===== config.mk =====
export PLATFORM = ihp-sg13g2
export DESIGN_NAME = xc_malu_long_seq
export DESIGN_NICKNAME = d
export VERILOG_FILES = /design/src/rtl/xc_malu_long_seq.sv
export SDC_FILE = /design/constraint.sdc
export NUM_CORES = 1
export LEC_CHECK = 0
export CELL_PAD_IN_SITES_DETAIL_PLACEMENT = 0
export CELL_PAD_IN_SITES_GLOBAL_PLACEMENT = 1
export CORE_MARGIN = 17
export CORE_UTILIZATION = 50
export DETAILED_ROUTE_END_ITERATION = 10
export DONT_BUFFER_PORTS = 1
export PLACE_DENSITY_LB_ADDON = 0.08
export RECOVER_POWER = 25
export SLEW_MARGIN = 20
export SYNTH_ARGS = -nofsm -noshare
export SYNTH_HDL_FRONTEND = slang
export SYNTH_SLANG_ARGS = --single-unit

===== constraint.sdc =====
create_clock -name g_clk -period 7.7 [get_ports g_clk]
set_input_delay 0.77 -clock g_clk [delete_from_list [all_inputs] [get_ports g_clk]]
set_output_delay 0.77 -clock g_clk [all_outputs]
set_load 0.02 [all_outputs]

===== src/rtl/xc_malu_long_seq.sv =====
// rtl/xc_malu_long_seq.sv - sequencer for multi-precision madd/msub/macc/mmul long arithmetic
// Holds operands and acc/carry/count state for the external datapath and multiplier.
module xc_malu_long_seq #(
   parameter int unsigned MUL_TIMEOUT = 63
) (
   input  logic        g_clk,
   input  logic        g_reset,
   input  logic        req_valid,
   output logic        req_ready,
   input  logic [3:0]  req_uop,
   input  logic [31:0] req_rs1,
   input  logic [31:0] req_rs2,
   input  logic [31:0] req_rs3,
   input  logic        flush,
   output logic        rsp_valid,
   input  logic        rsp_ready,
   output logic [63:0] rsp_data,
   output logic        rsp_err,
   output logic [31:0] dp_rs1,
   output logic [31:0] dp_rs2,
   output logic [31:0] dp_rs3,
   output logic [3:0]  dp_uop,
   output logic        fsm_init,
   output logic        fsm_msub_1,
   output logic        fsm_macc_1,
   output logic        fsm_mmul_1,
   output logic        fsm_mmul_2,
   output logic        fsm_done,
   output logic [63:0] acc,
   output logic        carry,
   output logic [5:0]  count,
   input  logic [63:0] dp_n_acc,
   input  logic        dp_n_carry,
   input  logic [63:0] dp_result,
   output logic        mul_start,
   output logic        mul_flush,
   input  logic        mul_done,
   input  logic [63:0] mul_result
);

   typedef enum logic [2:0] {
      S_IDLE, S_INIT, S_MSUB_1, S_MACC_1, S_MUL_WAIT, S_MMUL_1, S_MMUL_2, S_DONE
   } state_t;

   state_t      state;
   state_t      nxt;
   logic        accept;
   logic        uop_ok;
   logic        timeout;
   logic        acc_load;
   logic [5:0]  count_inc;

   assign accept    = req_valid & req_ready;
   assign uop_ok    = (req_uop != 4'd0) && ((req_uop & (req_uop - 4'd1)) == 4'd0);
   assign timeout   = (count == 6'(MUL_TIMEOUT));
   assign count_inc = (count == 6'd63) ? count : count + 6'd1;
   assign acc_load  = (state == S_INIT && !dp_uop[3]) || state == S_MSUB_1 ||
                      state == S_MACC_1 || state == S_MMUL_1 || state == S_MMUL_2;

   // Error responses (illegal uop, multiplier timeout) always return zero data.
   assign rsp_data  = (state == S_DONE && !rsp_err) ? dp_result : 64'd0;

   always_comb begin
      nxt = state;
      case (state)
         S_IDLE:     if (accept) nxt = uop_ok ? S_INIT : S_DONE;
         S_INIT: begin
            if (dp_uop[3])      nxt = S_MUL_WAIT;
            else if (dp_uop[1]) nxt = S_MSUB_1;
            else if (dp_uop[2]) nxt = S_MACC_1;
            else                nxt = S_DONE;
         end
         S_MSUB_1:   nxt = S_DONE;
         S_MACC_1:   nxt = S_DONE;
         S_MUL_WAIT: begin
            if (mul_done)     nxt = S_MMUL_1;
            else if (timeout) nxt = S_DONE;
         end
         S_MMUL_1:   nxt = S_MMUL_2;
         S_MMUL_2:   nxt = S_DONE;
         S_DONE:     if (rsp_ready) nxt = S_IDLE;
         default:    nxt = S_IDLE;
      endcase
      if (flush) nxt = S_IDLE;
   end

   always_ff @(posedge g_clk or posedge g_reset) begin
      if (g_reset) begin
         state      <= S_IDLE;
         req_ready  <= 1'b1;
         rsp_valid  <= 1'b0;
         rsp_err    <= 1'b0;
         dp_rs1     <= 32'd0;
         dp_rs2     <= 32'd0;
         dp_rs3     <= 32'd0;
         dp_uop     <= 4'd0;
         fsm_init   <= 1'b0;
         fsm_msub_1 <= 1'b0;
         fsm_macc_1 <= 1'b0;
         fsm_mmul_1 <= 1'b0;
         fsm_mmul_2 <= 1'b0;
         fsm_done   <= 1'b0;
         acc        <= 64'd0;
         carry      <= 1'b0;
         count      <= 6'd0;
         mul_start  <= 1'b0;
         mul_flush  <= 1'b0;
      end else begin
         state      <= nxt;
         req_ready  <= (nxt == S_IDLE);
         rsp_valid  <= (nxt == S_DONE);
         fsm_init   <= (nxt == S_INIT);
         fsm_msub_1 <= (nxt == S_MSUB_1);
         fsm_macc_1 <= (nxt == S_MACC_1);
         fsm_mmul_1 <= (nxt == S_MMUL_1);
         fsm_mmul_2 <= (nxt == S_MMUL_2);
         fsm_done   <= (nxt == S_DONE);
         mul_start  <= (nxt == S_INIT) && req_uop[3];
         // Abort the multiplier whenever it may still be running and we leave it behind.
         mul_flush  <= (state == S_MUL_WAIT && (flush || (!mul_done && timeout))) ||
                       (state == S_INIT && dp_uop[3] && flush);

         if (flush) begin
            acc     <= 64'd0;
            carry   <= 1'b0;
            count   <= 6'd0;
            dp_uop  <= 4'd0;
            rsp_err <= 1'b0;
         end else begin
            case (state)
               S_IDLE: begin
                  if (accept) begin
                     dp_uop  <= req_uop;
                     dp_rs1  <= req_rs1;
                     dp_rs2  <= req_rs2;
                     dp_rs3  <= req_rs3;
                     acc     <= 64'd0;
                     carry   <= 1'b0;
                     count   <= 6'd0;
                     rsp_err <= !uop_ok;
                  end
               end
               S_MUL_WAIT: begin
                  count <= count_inc;
                  if (mul_done)     acc     <= mul_result;
                  else if (timeout) rsp_err <= 1'b1;
               end
               S_DONE: begin
                  if (rsp_ready) begin
                     dp_uop  <= 4'd0;
                     rsp_err <= 1'b0;
                  end
               end
               default: begin
                  count <= count_inc;
                  if (acc_load) begin
                     acc   <= dp_n_acc;
                     carry <= dp_n_carry;
                  end
               end
            endcase
         end
      end
   end

endmodule


===== ihp-sg13g2_excerpts/config.mk =====
# Excerpt of ihp-sg13g2/config.mk
# The design's config.mk overrides what is set with ?=.
export DONT_USE_CELLS += \
sg13g2_lgcp_1 \
sg13g2_sighold \
sg13g2_slgcp_1 \
sg13g2_dfrbp_2
export MIN_ROUTING_LAYER    ?= Metal2
export MAX_ROUTING_LAYER    ?= Metal5

===== ihp-sg13g2_excerpts/tech.lef =====
# Excerpt of ihp-sg13g2/lef/sg13g2_tech.lef
LAYER Metal2
  TYPE ROUTING ;
  DIRECTION VERTICAL ;
  PITCH 0.48 ;
  WIDTH 0.20 ;
END Metal2
LAYER Metal3
  TYPE ROUTING ;
  DIRECTION HORIZONTAL ;
  PITCH 0.42 ;
  WIDTH 0.20 ;
END Metal3
LAYER Metal4
  TYPE ROUTING ;
  DIRECTION VERTICAL ;
  PITCH 0.48 ;
  WIDTH 0.20 ;
END Metal4
LAYER Metal5
  TYPE ROUTING ;
  DIRECTION HORIZONTAL ;
  PITCH 0.42 ;
  WIDTH 0.20 ;
END Metal5
# Excerpt of ihp-sg13g2/lef/sg13g2_stdcell.lef
SITE CoreSite
  CLASS CORE ;
  SIZE 0.48 BY 3.78 ;
END CoreSite

===== ihp-sg13g2_excerpts/setRC.tcl =====
# Excerpt of ihp-sg13g2/setRC.tcl
# kohm/um and pF/um, for estimates until the routed wires are extracted.
set_layer_rc -layer Metal2 -resistance 2.53519E-03 -capacitance 1.69121E-04
set_layer_rc -layer Metal3 -resistance 1.54329E-03 -capacitance 1.82832E-04
set_layer_rc -layer Metal4 -resistance 6.31424E-04 -capacitance 1.66454E-04
set_layer_rc -layer Metal5 -resistance 6.84051E-04 -capacitance 8.57431E-05
set_wire_rc -signal -resistance 2.07259E-03 -capacitance 1.73072E-04
set_wire_rc -clock -resistance 2.48603E-03 -capacitance 1.44812E-04

===== ihp-sg13g2_excerpts/cells.lib =====
/* Parts of the Liberty data used for synthesis and timing (excerpt, values as in the source).
   Cells: for some kinds of gate, the type with the most total area after synthesis of run 1. It
   also covers part of the worst setup path after layout of run 1. Some of that path's arcs have
   their delay table, in full. Other cells, attributes and tables are omitted. */
/* ihp-sg13g2/lib/sg13g2_stdcell_typ_1p20V_25C.lib */
library (sg13g2_stdcell_typ_1p20V_25C) {
  delay_model : table_lookup;
  capacitive_load_unit (1,pf);
  leakage_power_unit : "1pW";
  time_unit : "1ns";
  voltage_unit : "1V";
  nom_temperature : 25;
  nom_voltage : 1.2;
  operating_conditions (sg13g2_stdcell_typ_1p20V_25C) {
    process : 1;
    temperature : 25;
    voltage : 1.2;
  }
  lu_table_template (TIMING_DELAY_7x7ds1) {
    variable_1 : input_net_transition;
    variable_2 : total_output_net_capacitance;
  }
  cell (sg13g2_a22oi_1) {
    area : 10.8486;
    cell_leakage_power : 138.865;
    pin (Y) {
      direction : "output";
      function : "!((A1*A2)+(B1*B2))";
    }
    pin (A1) {
      direction : "input";
      capacitance : 0.00310361;
      rise_capacitance : 0.00308057;
      fall_capacitance : 0.00312665;
    }
    pin (A2) {
      direction : "input";
      capacitance : 0.00309569;
      rise_capacitance : 0.00314706;
      fall_capacitance : 0.00304433;
    }
    pin (B1) {
      direction : "input";
      capacitance : 0.00303787;
      rise_capacitance : 0.00317505;
      fall_capacitance : 0.0029007;
    }
    pin (B2) {
      direction : "input";
      capacitance : 0.00301539;
      rise_capacitance : 0.00307879;
      fall_capacitance : 0.002952;
    }
  }
  cell (sg13g2_and2_1) {
    area : 9.072;
    pin (X) {
      direction : "output";
      function : "(A*B)";
      timing () {
        related_pin : "B";
        timing_sense : positive_unate;
        timing_type : combinational;
        cell_rise (TIMING_DELAY_7x7ds1) {
          index_1 ("0.0186, 0.0966, 0.174, 0.3294, 0.6408, 1.263, 2.5074");
          index_2 ("0.001, 0.0234, 0.039, 0.0648, 0.108, 0.18, 0.3");
          values ( \
            "0.0708644, 0.139707, 0.183297, 0.254913, 0.374553, 0.573992, 0.906072", \
            "0.101782, 0.171414, 0.21506, 0.286705, 0.406499, 0.60576, 0.938076", \
            "0.12286, 0.19369, 0.237393, 0.309169, 0.428788, 0.628273, 0.960245", \
            "0.153264, 0.226618, 0.270243, 0.341977, 0.461873, 0.661303, 0.993491", \
            "0.194895, 0.275986, 0.319144, 0.390797, 0.510158, 0.709518, 1.04161", \
            "0.249501, 0.343695, 0.388548, 0.460117, 0.57928, 0.778562, 1.11102", \
            "0.321032, 0.436225, 0.485923, 0.559083, 0.679413, 0.879465, 1.2122" \
          );
        }
      }
    }
    pin (A) {
      direction : "input";
      capacitance : 0.00254256;
      rise_capacitance : 0.00254437;
      fall_capacitance : 0.00254074;
    }
    pin (B) {
      direction : "input";
      capacitance : 0.00253612;
      rise_capacitance : 0.0025895;
      fall_capacitance : 0.00248274;
    }
  }
  cell (sg13g2_buf_1) {
    area : 7.2576;
    pin (X) {
      direction : "output";
      function : "A";
      timing () {
        related_pin : "A";
        timing_sense : positive_unate;
        timing_type : combinational;
        cell_rise (TIMING_DELAY_7x7ds1) {
          index_1 ("0.0186, 0.0966, 0.174, 0.3294, 0.6408, 1.263, 2.5074");
          index_2 ("0.001, 0.0234, 0.039, 0.0648, 0.108, 0.18, 0.3");
          values ( \
            "0.0497009, 0.115315, 0.158891, 0.230819, 0.350969, 0.551218, 0.884669", \
            "0.0829743, 0.149228, 0.192875, 0.26469, 0.385024, 0.585176, 0.91895", \
            "0.103788, 0.170779, 0.214343, 0.286279, 0.406452, 0.606907, 0.940268", \
            "0.132908, 0.202704, 0.246186, 0.317797, 0.437829, 0.63809, 0.971759", \
            "0.172056, 0.249008, 0.292117, 0.363637, 0.483223, 0.683356, 1.01661", \
            "0.224761, 0.315172, 0.358203, 0.429152, 0.5489, 0.747993, 1.08054", \
            "0.295565, 0.406667, 0.45348, 0.525325, 0.64542, 0.845755, 1.1786" \
          );
        }
      }
    }
    pin (A) {
      direction : "input";
      capacitance : 0.00226339;
      rise_capacitance : 0.00229273;
      fall_capacitance : 0.00223405;
    }
  }
  cell (sg13g2_dfrbpq_1) {
    area : 48.9888;
    cell_leakage_power : 510.516;
    pin (Q) {
      direction : "output";
      function : "IQ";
    }
    pin (CLK) {
      direction : "input";
      capacitance : 0.00276968;
      rise_capacitance : 0.00296935;
      fall_capacitance : 0.00253673;
    }
    pin (D) {
      direction : "input";
      capacitance : 0.00141962;
      rise_capacitance : 0.00140953;
      fall_capacitance : 0.00142972;
    }
    pin (RESET_B) {
      direction : "input";
      capacitance : 0.00508666;
      rise_capacitance : 0.00509659;
      fall_capacitance : 0.00507838;
    }
    ff (IQ,IQN) {
      clear : "RESET_B'";
      clocked_on : "CLK";
      next_state : "D";
    }
  }
  cell (sg13g2_mux2_1) {
    area : 18.144;
    cell_leakage_power : 246.339;
    pin (X) {
      direction : "output";
      function : "(!S*A0)+(S*A1)";
    }
    pin (A0) {
      direction : "input";
      capacitance : 0.00278055;
      rise_capacitance : 0.00282301;
      fall_capacitance : 0.00273808;
    }
    pin (A1) {
      direction : "input";
      capacitance : 0.00288461;
      rise_capacitance : 0.0029269;
      fall_capacitance : 0.00284232;
    }
    pin (S) {
      direction : "input";
      capacitance : 0.00505031;
      rise_capacitance : 0.00509659;
      fall_capacitance : 0.00500403;
    }
  }
}

# Yosys cells after proc, flatten, opt, wreduce, memory -nomap -nowiden
# Index checks and enable logic that the tools add are counted.
# classes
addsub,2
eq_ne,22
n_mux,34
bitwise,3
n_reduce_logical,34
# op_table
op,count
2-to-1 mux 64 bit,5
case mux 64 bit (3 select lines),1
2-to-1 mux 3 bit,9
== test 3 bit (second input constant),7
2-to-1 mux 6 bit,3
case mux 3 bit (6 select lines),1
inequality test 3 bit (second input constant),5
== test 3 x 2 -> 1 bit (second input constant),4
2-to-1 mux 4 bit,3
case mux 6 bit (2 select lines),1
AND reduction 3 bit,4
nonzero test 4 bit,3
logical AND 1 bit,8
2-to-1 mux 1 bit,8
case mux 4 bit (2 select lines),1
adder 6 x 1 -> 6 bit (second input constant),1
== test 3 x 1 -> 1 bit (second input constant),2
== test 6 bit (second input constant),1
logical NOT 3 bit,2
logical OR 1 bit,6
nonzero test 3 bit,2
AND reduction 5 bit,1
bitwise AND 4 bit,1
logical NOT 1 bit,4
12 further kinds,12
# word_totals
register_bits,184
in_bits,299
out_inout_bits,246

# Longest topological paths before layout
# Gate-level depths: netlist of run 1.
# logic_depth
word_depth,10
depth_mapped,9
ltp_nobuf,5

# Worst setup path before layout of run 1
# OpenSTA, ideal clock, no wires.
# synth_path
path_type,input port to flip-flop
from,input req_valid
to,register dp_rs1[0]
setup_time_ns,0.122
t_arrival_ns,1.580
required_time_ns,7.578
path_slack_ns,5.998
path_stages,6
cell_sequence,nor2b_1 and3_1 buf_4 buf_4 buf_4 mux2_1
# synth_via
elab_chain_len,2
# synth_lines
element,line,rtl
from (decl),8,"input logic req_valid,"
bitwise AND 1 bit,53,assign accept = req_valid & req_ready;
AND reduction 3 bit (no source line),--,
to (signal assigned),134,dp_rs1 <= req_rs1;
to (decl),19,"output logic [31:0] dp_rs1,"
# Every way passes these cells.
# A chain may end at the register's enable or synchronous reset.

# Worst setup path after layout of run 1
# layout_path
from,register state[0]
to,output rsp_data[51]
# layout_via
elab_chain_len,3
# layout_lines
element,line,rtl
from (decl),45,state_t state;
from (signal assigned),109,state <= nxt;
== test 3 bit,61,assign rsp_data = (state == S_DONE && !rsp_err) ? dp_result : 64'd0;
logical AND 1 bit,61,
2-to-1 mux 64 bit,61,
to (decl),17,"output logic [63:0] rsp_data,"
# Every way passes these cells.

# Use of the excerpt's cells after synthesis of run 1
# synth_cell_usage
lib_cell,count,area_um2
dfrbpq_1,184,9013.9
mux2_1,97,1760.0
a22oi_1,66,716.0
and2_1,73,662.3
buf_1,27,196.0
types not in the excerpt (25),277,2502.1
all cells,724,14850.2

# Worst setup path after layout of run 1, arc by arc
# Loads are pin plus wire capacitance. Wire resistance can move a delay away from a plain table lookup.
# layout_launch
path_type,flip-flop to output port
launch_clk_at_ns,0.3660
# layout_arcs
lib_cell,arc,edges,input_wire_delay_ns,input_slew_ns,fanout,load_cap_pF,arc_delay_ns
dfrbpq_1,CLK -> Q,rise -> rise,0.0000,0.0294,6,0.0282,0.2399
and2_1,B -> X,rise -> rise,0.0003,0.1199,2,0.0086,0.1318
nand2_1,B -> Y,rise -> fall,0.0000,0.0482,3,0.0115,0.0901
nor2_1,B -> Y,fall -> rise,0.0000,0.0816,6,0.0318,0.2439
buf_1,A -> X,rise -> rise,0.0016,0.2741,8,0.0277,0.2030
buf_1,A -> X,rise -> rise,0.0005,0.1202,8,0.0267,0.1648
buf_1,A -> X,rise -> rise,0.0003,0.1151,8,0.0272,0.1649
buf_1,A -> X,rise -> rise,0.0002,0.1171,8,0.0267,0.1641
buf_1,A -> X,rise -> rise,0.0001,0.1151,8,0.0257,0.1606
buf_1,A -> X,rise -> rise,0.0003,0.1111,8,0.0270,0.1633
buf_1,A -> X,rise -> rise,0.0002,0.1165,3,0.0112,0.1184
buf_1,A -> X,rise -> rise,0.0001,0.0560,8,0.0258,0.1382
and2_1,B -> X,rise -> rise,0.0001,0.1113,1,0.0267,0.1845
# layout_capture
t_arrival_ns,2.5379
required_time_ns,6.9300
path_slack_ns,4.3921

==> metrics.cfg, run 1 <==
[outcome]
status=complete, but fails checks
violations=max-fanout violations

[floorplan]
fp.coreArea_um2=29230
num_rows=45
taps=0
die_h_um=206.4
pin_count=545
start_util=0.5081
die_w_um=206.4
die_area_um2=42580

[worst_setup_path]
cp.arrival_ns=2.54
path_delay_family=buffers and inverters
required_ns=6.93
path_class=reg -> out
critPathMaxFanout=8
cp-start-kind=flip-flop
slowest_delay_ns=0.24
critPathMostFrequentCell=buf_1
setup.worst_path.end_class=output pin
path_cells=and2_1 -> nand2_1 -> nor2_1 -> buf_1 -> buf_1 -> buf_1 -> buf_1 -> buf_1 -> buf_1 -> buf_1 -> buf_1 -> and2_1
cpMaxStageDelayCell=dfrbpq_1
crit_buf_inv=8

[synthesis]
avgSynthCellArea_um2=20.51
yosys_warnings=1
ys_types=30
syn-cell-area_um2=14850
syn_nets=1023
seq_area_frac_synth=0.6070
synth_ff_type=dfrbpq_1
synth_cells=724
synth-seq-cells=184

[layout]
diodes=0
nNetsFinal=1110
drive_gt1_frac=0.06610
synthToLayoutAreaGrowth_pct=11.24
final_cells=817
post-route-cell-area_um2=16520
nFillCells=1476

[grt]
grt_pass1_vias=5974
grt_max_degree=17
antenna_found_initial=0
grt_pass1_wl_um=55920
track_usage=0.1216
grt_overflow=0

[clock_network]
cts_sinks=184
post-cts-setup-buffers=0
cts_root_buf=buf_8
ctsHoldBuffers=0
cts_buffer_depth=3
path_clk_slew_ns=0.03
cts_buffers=49
htree_num_levels=5
clock_latency_ns=0.37
cts_tree=built
cts_resized=0

[sta]
tightestPinTransition_ns=0.4802
rsz0062_at_grt=false
final.period_utilization=0.4296
skew_ns=0.01149
finalMaxSlewViolations=0
drv_fanout=1
holdWs_ns=0.3561
period_minus_slack_ns=3.308
finalSetupViolCount=0
final-hold-violation-count=0
setup_ws_ns=4.392
slew_headroom=0.8085
setup_tns_ns=0
max_freq_mhz=302.3

[placement]
hpwl_um=35510
gp_congestion=0.7079
place_inst=760
post_dp_cell_area_um2=14990
io_buffers=0
place_ws_ns=4.737

[route]
drc=0
routedWlPerCell_um=50.75
wl_um=41460
drt-pass1-iter-count=4
vias=6054
viasPerCell=7.410
ant_nets=0
drtIter0Drc=346

[power_and_ir_drop]
power_density_nw_per_um2=233.1
power.leakage_nw=907.8
ir_drop_uv=3126

[run]
drv_cap=0

[worst_hold_path]
hp-class=reg -> reg

-- kinds of logic (layout without fill, tap and decap cells) --
group / count (synthesis) / in the layout / synth area share
DFF: 184 / 184 / 0.6070
buffers and inverters: 71 / 164 / 0.04191
muxes: 97 / 97 / 0.1185
xor gates and xnor gates: 1 / 1 / 0.0009774
and+or+nand+nor: 206 / 206 / 0.1194
AOI/OAI and AO/OA: 165 / 165 / 0.1122
-- path summary, 6_finish.rpt --
| check | cells past startpoint | endpoint | slack, ns | start |
|---|---|---|---|---|
| max | 12 | rsp_data[51] | 4.39 | state[0]$_DFF_PP0_ |
| min | 2 | acc[11]$_DFFE_PP0P_ | 0.36 | acc[11]$_DFFE_PP0P_ |
| max reg2reg | 14 | acc[31]$_DFFE_PP0P_ | 5.11 | state[2]$_DFF_PP0_ |
| min reg2reg | 2 | acc[11]$_DFFE_PP0P_ | 0.36 | acc[11]$_DFFE_PP0P_ |
| max in group asynchronous | 6 | acc[9]$_DFFE_PP0P_ | 5.84 | g_reset |
| min in group asynchronous | 1 | dp_rs2[14]$_DFFE_PP0P_ | 0.62 | g_reset |
-- cells in the final DEF, fill, tap and decap left out --
master / count
dfrbpq_1: 184
a22oi_1: 66
nand4_1: 2
a21o_1: 4
buf_1: 94
and4_1: 1
nor3_1: 4
nor2_2: 1
a21oi_1: 11
inv_2: 1
and3_1: 3
inv_1: 20
nor4_2: 1
or2_1: 5
buf_8: 33
nand3b_1: 1
mux2_1: 97
or3_1: 2
nand2_1: 77
a221oi_1: 7
nor2_1: 15
xnor2_1: 1
nor3_2: 2
buf_16: 16
nand2b_1: 7
nor2b_1: 4
nand3_1: 8
o21ai_1: 77
and2_1: 73
-- synthesized netlist by cell type, types with 2 or more instances --
library cell / instances / share of area
nand2b_1: 7 / 0.0043
dfrbpq_1: 184 / 0.61
nor2_1: 14 / 0.0068
a21o_1: 4 / 0.0034
a21oi_1: 11 / 0.0067
nand3_1: 8 / 0.0049
or2_1: 5 / 0.0031
nor2_2: 2 / 0.0015
or3_1: 2 / 0.0017
o21ai_1: 77 / 0.047
and2_1: 73 / 0.045
nand4_1: 2 / 0.0015
buf_2: 21 / 0.013
nor2b_1: 4 / 0.0024
inv_1: 12 / 0.0044
nand2_1: 77 / 0.038
nor3_1: 3 / 0.0018
buf_8: 2 / 0.0032
buf_4: 8 / 0.0078
a221oi_1: 7 / 0.0068
and3_1: 3 / 0.0026
mux2_1: 97 / 0.12
a22oi_1: 66 / 0.048
buf_1: 27 / 0.013
nor3_2: 3 / 0.0033
-- per-stage QoR --
stage          power (mW)    util
3_3_place_gp        2.935  0.5127
4_1_cts             3.875  0.5656
3_5_place_dp        2.951  0.5127
2_1_floorplan       2.711       -
6_report            3.851  0.5652
5_1_grt             3.996  0.5652
-- state kept, by name, indices dropped and copies added, names as in the netlist --
register and count:
req_ready 1, fsm_msub_1 1, carry 1, mul_flush 1
rsp_err 1, dp_rs2 32, state 3, count 6
dp_uop 4, acc 64, fsm_macc_1 1, fsm_done 1
dp_rs3 32, dp_rs1 32, fsm_mmul_1 1, fsm_init 1
mul_start 1, fsm_mmul_2 1
-- power by group --
part,internal (mW),switching (mW),total [mW]
Sequential,1.89,0.490,2.38
Combinational,0.262,0.294,0.556
Clock,0.619,0.299,0.919
-- metal layers --
metal	track usage	routed length (µm)
Metal2	0.3088	22040
Metal3	0.1865	18440
Metal4	0.003444	892
Metal5	0.0008264	82
-- worst min-delay path, stage by stage (launching register included) --
cell      delay (ns)
dfrbpq_1        0.22
nand2_1         0.05
o21ai_1         0.04
-- area by class of cell --
cell class                      instances  area (µm²)  share of cell area
Sequential cell                       184        9014              0.5456
Multi-Input combinational cell        469        5206              0.3151
Clock buffer                           49        1504             0.09104
Timing Repair Buffer                   94       682.2             0.04129
Inverter                               13       72.58            0.004393
Clock inverter                          8       43.55            0.002636
No activity file was read; power rests on OpenSTA's default activity.
==> run 2, diff against run 1 <==
--- a/config.mk
+++ b/config.mk
@@ -8,7 +8,7 @@
 export CELL_PAD_IN_SITES_DETAIL_PLACEMENT = 0
 export CELL_PAD_IN_SITES_GLOBAL_PLACEMENT = 1
 export CORE_MARGIN = 17
-export CORE_UTILIZATION = 50
+export CORE_UTILIZATION = 42
 export DETAILED_ROUTE_END_ITERATION = 10
 export DONT_BUFFER_PORTS = 1
 export PLACE_DENSITY_LB_ADDON = 0.08
==> constraint.sdc (replaced) <==
create_clock -name g_clk -period 2.92 [get_ports g_clk]
set_input_delay 0.292 -clock g_clk [delete_from_list [all_inputs] [get_ports g_clk]]
set_output_delay 0.292 -clock g_clk [all_outputs]
set_load 0.02 [all_outputs]
==> run 2 against run 1 <==
  * The flow still finishes with violations (max-fanout violations)
  * Largest cell class unchanged
  * Critical path type is now reg -> reg
  * Largest power group unchanged
  * Clock skew down 0.0077 ns
  * Power rose to 2.6 times the previous value
  * Critical path depth is 2 higher
  * Global-route usage down 1.8 points
==> metrics.cfg, run 2 (same netlist as run 1, synthesis figures left out) <==
[worst_setup_path]
reg2reg_from=state[2]$_DFF_PP0_
path_class=reg -> reg
r2r-end=acc[41]$_DFFE_PP0P_
required_ns=3.15
critPathMaxFanout=8
cp-start-kind=flip-flop
setup.worst_path.start=state[2]$_DFF_PP0_
cp-endpoint=acc[41]$_DFFE_PP0P_
rrSetupSlack_ns=0.74
cp.arrival_ns=2.42
setup.worst_path.end_class=flip-flop
reg2reg_depth=14

[grt]
grt_overflow=0
antenna_found_initial=0
grt_max_degree=65
grt_pass1_vias=6072
grt_pass1_wl_um=55590
track_usage=0.1031

[floorplan]
taps=0
fp.coreArea_um2=34760
pin_count=545
die_w_um=222.1
num_rows=49
die_area_um2=49310
die_h_um=222.1
start_util=0.4273

[layout]
drive_gt1_frac=0.08283
nFillCells=1954
final_cells=821
largest_register_ffs=64
synthToLayoutAreaGrowth_pct=12.41
nNetsFinal=1114
final_common_cell=dfrbpq_1
diodes=0
final_cell_mix=dfrbpq_1, mux2_1, buf_1, nand2_1, o21ai_1
top_register=acc

[clock_network]
cts_root_buf=buf_8
clock_latency_ns=0.37
cts_tree=built
cts_buffers=49
htree_num_levels=5
cts_sinks=184
post-cts-setup-buffers=0
path_clk_slew_ns=0.03
cts_buffer_depth=3

[route]
ant_nets=0
viasPerCell=7.302
wl_um=41490
drtIter0Drc=320
drt-pass1-iter-count=4
routedWlPerCell_um=50.54
drc=0
vias=5995

[outcome]
status=complete, but fails checks
violations=max-fanout violations

[sta]
final.period_utilization=0.7473
finalSetupViolCount=0
holdWs_ns=0.02284
period_minus_slack_ns=2.182
final-hold-violation-count=0
max_freq_mhz=458.3
rsz0062_at_grt=false
setup_tns_ns=0
skew_ns=0.003800
slew_headroom=0.7861
setup_ws_ns=0.7378
finalMaxSlewViolations=0
tightestPinTransition_ns=0.5364
drv_fanout=1

[power_and_ir_drop]
power.leakage_nw=1239
ir_drop_uv=5716
power_density_nw_per_um2=609.8

[placement]
place_inst=753
hpwl_um=35220
gp_congestion=0.6497
place_ws_ns=0.3770
io_buffers=0

[run]
drv_cap=0

[worst_hold_path]
hp-class=in -> reg

[run 2: cell types whose count changed in the layout (fill, tap and decap cells not counted)]
cell           previous run  this run
nor3_1                    4         3
dlygate4sd3_1             0         1
nor2_2                    1         3
buf_8                    33        40
buf_1                    94        86
buf_2                     0         4
nor2_1                   15        13
nor3_2                    2         3
[run 2: metrics by stage]
step	power [mW]	util	instance area [µm²]
2_1_floorplan	7.125	-	14850
3_3_place_gp	7.783	0.4332	15060
3_5_place_dp	7.808	0.4332	15060
4_1_cts	10.27	0.4783	16630
5_1_grt	10.60	0.4803	16700
6_report	10.18	0.4803	16700
[run 2: worst min path at each step]
stage / from / endpoint / slack [ns] / depth (start not counted)
floorplan: acc[56]$_DFFE_PP0P_ / acc[56]$_DFFE_PP0P_ / 0.32 / 2
global placement: acc[44]$_DFFE_PP0P_ / acc[44]$_DFFE_PP0P_ / 0.34 / 2
detailed placement: acc[44]$_DFFE_PP0P_ / acc[44]$_DFFE_PP0P_ / 0.35 / 2
CTS: req_uop[2] / dp_uop[2]$_DFFE_PP0P_ / 0.002 / 2
global route: req_uop[1] / dp_uop[1]$_DFFE_PP0P_ / 0.006 / 2
finish: req_uop[2] / dp_uop[2]$_DFFE_PP0P_ / 0.02 / 2
[run 2: timing repair]
action	4_1_cts	5_1_grt
setup endpoints to repair	35	0
resized for setup	1	0
hold buffers	1	0
endpoints found under the hold margin	1	0
[run 2: worst max-delay path: stages (launching register included)]
cell,delay (ns)
dfrbpq_1,0.18
buf_1,0.16
buf_1,0.16
buf_1,0.14
and2_1,0.17
buf_8,0.11
buf_8,0.08
buf_8,0.08
buf_8,0.07
buf_2,0.11
buf_1,0.17
buf_1,0.20
buf_1,0.21
a22oi_1,0.11
o21ai_1,0.10
[run 2: per-layer routing]
metal | up-vias | wire (µm) | track usage | part of all wire
Metal3 | 96 | 18730 | 0.1596 | 0.45
Metal5 | - | 0 | 0 | 0
Metal1 | 2888 | - | - | -
Metal4 | 0 | 1294 | 0.006223 | 0.031
Metal2 | 3011 | 21460 | 0.2574 | 0.52
[run 2: cell type report]
class | instances | area [µm²] | area share
multi-input cells | 469 | 5220 | 0.3126
clock inverters | 8 | 43.55 | 0.002608
repair buffers | 98 | 841.9 | 0.05042
flip-flops and latches | 184 | 9014 | 0.5399
inverters | 13 | 72.58 | 0.004347
clock buffers | 49 | 1504 | 0.09009
[run 2: where the power goes]
part | internal [mW] | switching [mW]
clock | 1.63 | 0.798
combinational | 0.741 | 0.771
sequential | 4.97 | 1.26
==> run 3, diff against run 2 <==
--- a/config.mk
+++ b/config.mk
@@ -8,7 +8,7 @@
 export CELL_PAD_IN_SITES_DETAIL_PLACEMENT = 0
 export CELL_PAD_IN_SITES_GLOBAL_PLACEMENT = 1
 export CORE_MARGIN = 17
-export CORE_UTILIZATION = 42
+export CORE_UTILIZATION = 47
 export DETAILED_ROUTE_END_ITERATION = 10
 export DONT_BUFFER_PORTS = 1
 export PLACE_DENSITY_LB_ADDON = 0.08
==> constraint.sdc (replaced) <==
create_clock -name g_clk -period 2.2 [get_ports g_clk]
set_input_delay 0.22 -clock g_clk [delete_from_list [all_inputs] [get_ports g_clk]]
set_output_delay 0.22 -clock g_clk [all_outputs]
set_load 0.02 [all_outputs]
==> run 3 against run 2 <==
  * Critical endpoint is now acc[1]$_DFFE_PP0P_
  * Register-to-register slack worse by 0.62 ns
  * Fmax grew 4.7%
  * Power is 36% higher
  * Clock skew increased by 0.010 ns
  * Hold slack worse by 0.0088 ns
  * Count of clock-buffer cells in the layout is the same
  * Flip-flop and latch count stayed put
  * Cell area is 13% higher
  * First-iteration DRC count rose by 31%
  * The flow still finishes with violations (max-fanout violations)
  * Combinational power up 48%
  * Wire length rose by 7.9%
  * Final cell count rose by 16%
==> metrics.cfg, run 3 (same netlist as run 1, synthesis figures left out) <==
[floorplan]
taps=0
pin_count=545
num_rows=46
start_util=0.4823
fp.coreArea_um2=30800
die_w_um=211.8
die_area_um2=44840
die_h_um=211.8

[route]
routedWlPerCell_um=47.01
ant_nets=0
drc=0
wl_um=44750
vias=6780
viasPerCell=7.122
drtIter0Drc=420
drt-pass1-iter-count=5

[worst_setup_path]
path_delay_family=buffers and inverters
required_ns=2.43
rrSetupSlack_ns=0.12
crit_buf_inv=6
cp.arrival_ns=2.32
cpMaxStageDelayCell=dlygate4sd3_1
critPathMostFrequentCell=buf_1
path_class=reg -> reg
critPathMaxFanout=8
r2r-end=acc[1]$_DFFE_PP0P_
slowest_delay_ns=0.39
path_cells=buf_1 -> buf_1 -> and2_1 -> buf_1 -> buf_1 -> buf_1 -> a22oi_1 -> dlygate4sd3_1 -> o21ai_1
reg2reg_depth=9
cp-start-kind=flip-flop
setup.worst_path.end_class=flip-flop
reg2reg_from=state[2]$_DFF_PP0_

[sta]
final-hold-violation-count=0
setup_tns_ns=0
skew_ns=0.01408
holdWs_ns=0.01408
period_minus_slack_ns=2.085
setup_ws_ns=0.1151
max_freq_mhz=479.6
drv_fanout=1
final.period_utilization=0.9477
tightestPinTransition_ns=0.4518
finalMaxSlewViolations=0
finalSetupViolCount=0
slew_headroom=0.8198
rsz0062_at_grt=false

[placement]
place_ws_ns=0.3623
post_dp_cell_area_um2=15260
gp_congestion=0.7081
hpwl_um=35730
io_buffers=0
place_inst=773

[clock_network]
cts_buffer_depth=3
path_clk_slew_ns=0.03
cts_tree=built
clock_latency_ns=0.38
cts_buffers=49
cts_root_buf=buf_8
post-cts-setup-buffers=0
cts_sinks=184
htree_num_levels=5

[grt]
antenna_found_initial=0
track_usage=0.1271
grt_pass1_wl_um=62660
grt_max_degree=17
grt_pass1_vias=6766
grt_overflow=0

[layout]
final_cell_mix=dfrbpq_1, dlygate4sd3_1, mux2_1, buf_1
synthToLayoutAreaGrowth_pct=26.66
post-route-cell-area_um2=18810
nNetsFinal=1245
utilization=0.6108
final_common_cell=dfrbpq_1
diodes=0
top_register=acc
final_cells=952
drive_gt1_frac=0.07668
largest_register_ffs=64
nFillCells=1397

[outcome]
status=complete, but fails checks
violations=max-fanout violations

[power_and_ir_drop]
power.leakage_nw=927.8
power_density_nw_per_um2=733.9
ir_drop_uv=8706
power.total_mw=13.81

[run]
drv_cap=0

[worst_hold_path]
min_to=mul_flush$_DFF_PP0_
hp-class=in -> reg
hp-start=mul_done
whs_path_depth=3

## run 3: layout make-up
type / count / area, µm² / share of cell area
sequential: 184 / 9014 / 0.4792
multi-input combinational: 469 / 5222 / 0.2776
timing repair buffer: 229 / 2956 / 0.1571
clock buffer: 49 / 1504 / 0.07996
inverter: 13 / 72.58 / 0.003858
clock inverter: 8 / 43.55 / 0.002315
## run 3: per-layer routing
metal,GRT usage,up-vias,routed length (µm)
Metal4,0.003452,2,1567
Metal1,-,3144,-
Metal2,0.3320,3405,23990
Metal5,0.0004665,-,44
Metal3,0.1889,229,19150
## run 3: worst max path at each step
stage | slack [ns] | endpoint | start | cells after the start
2_1_floorplan | 0.18 | acc[0]$_DFFE_PP0P_ | g_reset | 1
3_3_place_gp | 0.48 | dp_rs3[11]$_DFFE_PP0P_ | state[2]$_DFF_PP0_ | 7
3_5_place_dp | 0.36 | acc[47]$_DFFE_PP0P_ | state[2]$_DFF_PP0_ | 11
4_1_cts | 0.02 | rsp_data[24] | state[0]$_DFF_PP0_ | 9
5_1_grt | 0.0003 | rsp_data[32] | state[0]$_DFF_PP0_ | 8
6_report | 0.12 | acc[1]$_DFFE_PP0P_ | state[2]$_DFF_PP0_ | 9
## run 3: power breakdown
part / internal [mW] / switching [mW]
Combinational: 1.15 / 1.07
Clock: 2.17 / 1.07
Sequential: 6.60 / 1.74
Total: 9.92 / 3.88
## run 3: worst reg2reg max path: cells and delay by family (launching register included)
kind | cells | stage delay (ns)
DFF | 1 | 0.21
buffers and inverters | 6 | 1.35
AOI/OAI and AO/OA | 2 | 0.18
and+or+nand+nor | 1 | 0.20
## run 3: timing repair
item                       CTS  global route
gates resized for setup      1             3
hold endpoints to repair   121             0
setup endpoints to repair   16            16
pin swaps                    0             0
hold buffers               123             0
